**src/rtl/matrix_pkg.sv**
```systemverilog
// Shared definitions for the dot-matrix column driver and its loader.
// Exports: column geometry, write-interface field widths, loader FSM states.
package matrix_pkg;

    localparam int COLS     = 32;
    localparam int COL_ID_W = 5;
    localparam int ROW_W    = 16;

    typedef logic [COL_ID_W-1:0] col_id_t;
    typedef logic [ROW_W-1:0]    row_t;

    typedef enum logic [1:0] {
        IDLE,
        SETUP,
        STROBE,
        HOLD
    } ld_state_e;

endpackage

```
**src/rtl/scroll_tick_gen.sv**
```systemverilog
// Scroll prescaler: emits a one-cycle tick every SCROLL_DIV enabled cycles.
// Ports: CLK, RESET (async, active high), scroll_en (clears count when low), tick.
module scroll_tick_gen #(
    parameter int SCROLL_DIV = 2500000
) (
    input  logic CLK,
    input  logic RESET,
    input  logic scroll_en,
    output logic tick
);

    localparam int CW = (SCROLL_DIV > 1) ? $clog2(SCROLL_DIV) : 1;
    localparam logic [CW-1:0] LAST = CW'(SCROLL_DIV - 1);

    logic [CW-1:0] cnt_q;
    logic [CW-1:0] cnt_d;

    always_comb begin
        cnt_d = cnt_q;
        tick  = 1'b0;
        if (!scroll_en) begin
            cnt_d = '0;
        end else if (cnt_q == LAST) begin
            cnt_d = '0;
            tick  = 1'b1;
        end else begin
            cnt_d = cnt_q + CW'(1);
        end
    end

    always_ff @(posedge CLK or posedge RESET) begin
        if (RESET) begin
            cnt_q <= '0;
        end else begin
            cnt_q <= cnt_d;
        end
    end

endmodule

```
**src/rtl/column_stream_loader.sv**
```systemverilog
// Streams a 32-column window of a scrolling message buffer into the column driver.
// Ports: CLK/RESET, buffer write port (wr_*), start, scroll_en,
//        driver interface (column_id, in_column, LOAD), busy, offset.
module column_stream_loader
    import matrix_pkg::*;
#(
    parameter int MSG_LEN    = 64,
    parameter int SCROLL_DIV = 2500000,
    parameter int SETUP_CYC  = 2,
    parameter int STROBE_CYC = 2,
    localparam int AW        = $clog2(MSG_LEN)
) (
    input  logic                CLK,
    input  logic                RESET,
    input  logic                wr_en,
    input  logic [AW-1:0]       wr_addr,
    input  logic [ROW_W-1:0]    wr_data,
    input  logic                start,
    input  logic                scroll_en,
    output logic [COL_ID_W-1:0] column_id,
    output logic [ROW_W-1:0]    in_column,
    output logic                LOAD,
    output logic                busy,
    output logic [AW-1:0]       offset
);

    localparam int CMAX  = (SETUP_CYC > STROBE_CYC) ? SETUP_CYC : STROBE_CYC;
    localparam int CNT_W = $clog2(CMAX + 1);
    localparam logic [CNT_W-1:0] SETUP_LAST  = CNT_W'(SETUP_CYC - 1);
    localparam logic [CNT_W-1:0] STROBE_LAST = CNT_W'(STROBE_CYC - 1);
    localparam col_id_t          K_LAST      = COL_ID_W'(COLS - 1);

    ld_state_e  state_q, state_d;
    col_id_t    k_q, k_d;
    logic [CNT_W-1:0] cnt_q, cnt_d;
    logic [AW-1:0] offset_q, offset_d;
    logic       busy_q, busy_d;
    logic       load_q, load_d;
    col_id_t    col_id_q, col_id_d;
    row_t       col_q, col_d;
    logic       pend_scroll_q, pend_scroll_d;
    logic       pend_refresh_q, pend_refresh_d;
    row_t       msg_q [MSG_LEN];
    row_t       msg_d [MSG_LEN];
    logic       consume;
    logic       fetch;
    logic       tick;

    scroll_tick_gen #(
        .SCROLL_DIV(SCROLL_DIV)
    ) u_tick (
        .CLK      (CLK),
        .RESET    (RESET),
        .scroll_en(scroll_en),
        .tick     (tick)
    );

    // Fetch reads the pre-write buffer, so a same-cycle write is not seen.
    always_comb begin
        msg_d = msg_q;
        if (wr_en) begin
            msg_d[wr_addr] = wr_data;
        end
    end

    always_comb begin
        state_d  = state_q;
        k_d      = k_q;
        cnt_d    = cnt_q;
        offset_d = offset_q;
        busy_d   = busy_q;
        load_d   = 1'b0;
        col_id_d = col_id_q;
        col_d    = col_q;
        consume  = 1'b0;
        fetch    = 1'b0;
        unique case (state_q)
            IDLE: begin
                if (pend_scroll_q || pend_refresh_q) begin
                    consume = 1'b1;
                    if (pend_scroll_q) begin
                        offset_d = offset_q + AW'(1);
                    end
                    k_d     = '0;
                    cnt_d   = '0;
                    busy_d  = 1'b1;
                    fetch   = 1'b1;
                    state_d = SETUP;
                end
            end
            SETUP: begin
                if (cnt_q == SETUP_LAST) begin
                    cnt_d   = '0;
                    load_d  = 1'b1;
                    state_d = STROBE;
                end else begin
                    cnt_d = cnt_q + CNT_W'(1);
                end
            end
            STROBE: begin
                if (cnt_q == STROBE_LAST) begin
                    cnt_d   = '0;
                    state_d = HOLD;
                end else begin
                    cnt_d  = cnt_q + CNT_W'(1);
                    load_d = 1'b1;
                end
            end
            HOLD: begin
                if (k_q == K_LAST) begin
                    busy_d  = 1'b0;
                    state_d = IDLE;
                end else begin
                    k_d     = k_q + COL_ID_W'(1);
                    fetch   = 1'b1;
                    state_d = SETUP;
                end
            end
            default: begin
                state_d = IDLE;
            end
        endcase
        // Data is registered on SETUP entry so it is stable for all of SETUP.
        if (fetch) begin
            col_id_d = k_d;
            col_d    = msg_q[offset_d + AW'(k_d)];
        end
    end

    // Flags are sticky; repeated requests before consumption collapse.
    always_comb begin
        pend_scroll_d  = (consume ? 1'b0 : pend_scroll_q) | tick;
        pend_refresh_d = (consume ? 1'b0 : pend_refresh_q) | start;
    end

    always_ff @(posedge CLK or posedge RESET) begin
        if (RESET) begin
            state_q        <= IDLE;
            k_q            <= '0;
            cnt_q          <= '0;
            offset_q       <= '0;
            busy_q         <= 1'b0;
            load_q         <= 1'b0;
            col_id_q       <= '0;
            col_q          <= '0;
            pend_scroll_q  <= 1'b0;
            pend_refresh_q <= 1'b0;
            msg_q          <= '{default: '0};
        end else begin
            state_q        <= state_d;
            k_q            <= k_d;
            cnt_q          <= cnt_d;
            offset_q       <= offset_d;
            busy_q         <= busy_d;
            load_q         <= load_d;
            col_id_q       <= col_id_d;
            col_q          <= col_d;
            pend_scroll_q  <= pend_scroll_d;
            pend_refresh_q <= pend_refresh_d;
            msg_q          <= msg_d;
        end
    end

    assign column_id = col_id_q;
    assign in_column = col_q;
    assign LOAD      = load_q;
    assign busy      = busy_q;
    assign offset    = offset_q;

endmodule

```
**config.mk**
```make
export PLATFORM = asap7
export DESIGN_NAME = column_stream_loader
export DESIGN_NICKNAME = d
export VERILOG_FILES = /design/src/rtl/matrix_pkg.sv /design/src/rtl/scroll_tick_gen.sv /design/src/rtl/column_stream_loader.sv
export SDC_FILE = /design/constraint.sdc
export NUM_CORES = 2
export LEC_CHECK = 0
export BUFFER_PORTS_ARGS = -buffer_cell BUFx2_ASAP7_75t_R
export CAP_MARGIN = 20
export CORE_MARGIN = 2
export CORE_UTILIZATION = 45
export CORNER = TC
export CTS_CLUSTER_SIZE = 24
export DETAILED_ROUTE_END_ITERATION = 10
export GPL_ROUTABILITY_DRIVEN = 0
export SLEW_MARGIN = 20
export SYNTH_ARGS = -nofsm -noshare
export SYNTH_HDL_FRONTEND = slang
export SYNTH_SLANG_ARGS = --single-unit
```
**constraint.sdc**
```tcl
# times in ps, capacitances in fF
create_clock -name CLK -period 3260 [get_ports CLK]
set_input_delay 163 -clock CLK [delete_from_list [all_inputs] [get_ports CLK]]
set_output_delay 163 -clock CLK [all_outputs]
set_load 0.5 [all_outputs]
```
==> out/metrics.csv <==
stage,metric,value,unit
finish,area_growth,8.79,%
finish,fin_util,49.3,%
synthesis,syn_avg_cell_area,0.147,µm²
sta,hold_viol_final,0,
route,m3WireLength,11200,µm
worst_setup_path,reg2regPathDepth,18,
worst_setup_path,arrival,1125,ps
global_route,gr-total-overflow,0,
finish,n_antenna_cell,0,
clock_tree,cts.repair.resized,0,
finish,fin_area,925,µm²
worst_setup_path,critPathKind,register to register,
place,pre_cts_ws,2313,ps
global_route,grt_pass1_vias,50000,
die,core,0.00188,mm²
place,io_buffers,55,
finish,drive_above_1_share,34.8,%
synthesis,synth-main-ff-cell,DFFASRHQNx1,
power_and_ir_drop,power_density,1130,mW/mm²
synthesis,synth_fa_ha_area_share,0.0394,%
route,m2_length,8660,µm
route,vias,59400,
sta,relSlewSlack,-15.5,%
route,dr_wl_m4,2370,µm
worst_setup_path,critPathLaunchType,register,
die,start_util,45.4,%
route,ant_nets,0,
synthesis,synth_comb_area_leader,compound AO/OA/AOI/OAI gates,
sta,fin_worst_skew,12.5,ps
die,dieHeight,47.5,µm
worst_setup_path,crit_required,3346,ps
sta,setup-violations-final,0,
global_route,track_usage,11.6,%
worst_setup_path,crit_path_max_fanout,75,
sta,fmax,962,MHz
clock_tree,htreeDepth,3,
route,dr.pass1.iters,6,
die,design.die.area,0.00225,mm²
sta,timing.setup.tns,0,ps
die,die_width,47.5,µm
clock_tree,numCtsBuffers,66,
synthesis,synthSimpleGateAreaFrac,20.3,%
hold_path,hold_path.class,register to register,
global_route,grt_pass1_wl,32500,µm
sta,rsz0062_at_grt,false,
route,drt_wl_total,22600,µm
die,ios,56,
die,rows,160,
finish,num-nets-final,6586,
worst_setup_path,r2r_setup_slack,2220,ps
hold_path,whs_path_depth,2,
clock_tree,clock_path_buffers,3,
synthesis,ys_seq_area_share,48.4,%
sta,worst_slack,2220,ps
clock_tree,root_buffer,BUFx16f,
clock_tree,hold_buffers,0,
power_and_ir_drop,p_leak,754,nW
run_status,status,"finished, violations left",
clock_tree,cts_tree,built,
finish,fill_cells,9411,
place,place_area,883,µm²
synthesis,synth_compound_area_share,24.9,%
power_and_ir_drop,ir_drop,1.00,mV
sta,min_period_over_period,31.9,%
synthesis,netlist_instances,5788,
run,maxCapViolCount,0,
synthesis,ys_seq_elements,1086,
clock_tree,cts_sinks,1086,
clock_tree,cts_setup_buffers,0,
route,drc,0,
clock_tree,clkTransAtPathRegs,19,ps
clock_tree,clock_latency,101,ps
synthesis,synth-xor-area-share,0.322,%
route,wl_per_cell,3.22,µm
place,dpl.hpwl,12900,µm
finish,layout_commonest_cell,OA21x2,
route,vias_per_cell,8.47,
synthesis,synth_cell_type_count,41,
run_status,failed_checks,slew limit,
finish,final_cell_mix,"OA21x2, DFFASRHQNx1, TIEHIx1",
sta,fin_crit,1040,ps
synthesis,async_reset_ff_share,100,%
route,drt-initial-drc-count,1463,
power_and_ir_drop,p_total,1.05,mW
sta,finalMaxSlewViolations,50,
synthesis,ys_warn_count,1,
worst_setup_path,end_kind,register,
global_route,grt_start_max_net_pins,167,
synthesis,syn_area,851,µm²
sta,tightest_slew,370,ps
## logic make-up after synthesis
family,Yosys count
AO/OA/AOI/OAI,1959
XOR/XNOR,17
adder cells (fa/ha/maj),2
buffers and inverters,788
flip-flops,1086
other,1
AND/OR/NAND/NOR,1935
## path summary, 6_finish.rpt
path	from	end
min in group asynchronous	RESET	u_tick.cnt_q[16]
worst min register to register	msg_q[667]	msg_q[667]
worst max register to register	state_q[0]	in_column[11]
max in group asynchronous	RESET	msg_q[969]
worst max-delay path	state_q[0]	in_column[11]
worst min-delay path	msg_q[667]	msg_q[667]
## power by group
| group | switching (mW) | internal [mW] | total, mW |
|---|---|---|---|
| registers | 0.0367 | 0.423 | 0.460 |
| clock network | 0.148 | 0.245 | 0.393 |
| logic | 0.0802 | 0.113 | 0.193 |
## critical path, stage by stage, from the launching register on
cell and delay, ps:
DFFASRHQNx1 104, AND2x2 57, NAND2x1 36, XNOR2x2 48, FAx1 35, AND5x1 48
AOI221x1 22, XOR2x2 86, BUFx10 51, BUFx24 35, BUFx24 42, BUFx3 101
BUFx3 78, NAND2x1 17, OA211x2 40, OR3x1 34, NAND3x1 17, OA211x2 36
NOR3x1 13
## cells in the mapped netlist (2+ instances only)
library cell	count	area, µm²
OR4x1	16	1.63
AOI22x1	13	1.90
BUFx3	20	1.75
OAI21x1	12	1.40
DFFASRHQNx1	1086	412
INVx1	217	9.49
BUFx2	550	40.1
OA211x2	297	34.6
AO221x1	5	0.729
OR2x2	24	2.10
AND2x2	449	39.3
XOR2x2	7	1.12
NOR2x1	10	0.875
OA21x2	1140	116
NAND2x1	1085	94.9
OR5x1	7	0.816
NAND3x1	23	3.69
OA31x2	29	6.34
OA33x2	12	1.75
AOI21x1	7	0.816
AO211x2	22	5.13
AND4x1	6	0.612
OR3x1	239	20.9
AND5x1	2	0.233
AOI211x1	54	9.45
AND3x1	55	4.81
NOR3x1	17	2.73
AO32x1	16	1.87
XNOR2x2	9	1.44
AO21x1	348	30.4
## routing by layer
metal	GRT usage (%)	part of all wire (%)	up-vias
M1	-	-	19900
M2	28.8	38	35400
M3	23.8	49	3824
M4	2.54	10	228
M5	1.54	1.8	4
M6	0	0.0044	0
M7	0	0	-
## cell type report
cell class | count | area [µm²] | area share [%]
tie cells | 1086 | 47.5 | 5.13
clock inverters | 12 | 1.14 | 0.123
clock buffers | 107 | 35.8 | 3.87
well taps | 401 | 11.7 | 1.26
inverters | 218 | 9.62 | 1.04
flip-flops and latches | 1086 | 412 | 44.5
multi-input cells | 3913 | 387 | 41.9
repair buffers | 187 | 20.5 | 2.21
## metrics by stage
stage | cells | hold slack (ps)
after CTS | 6992 | 67.0
after detailed placement | 6873 | 69.5
after global routing | 7010 | 71.0
after floorplan | 6873 | 68.0
after global placement | 6871 | 69.6
final | 7010 | 69.4
## registers in the layout, summed over array words and instances, names as in the netlist
register,count
busy,1
offset,6
pend_scroll_q,1
msg_q,1024
cnt_q,2
pend_refresh_q,1
in_column,16
state_q,2
LOAD,1
u_tick.cnt_q,22
k_q,5
column_id,5
(Power assumes the default switching activity.)
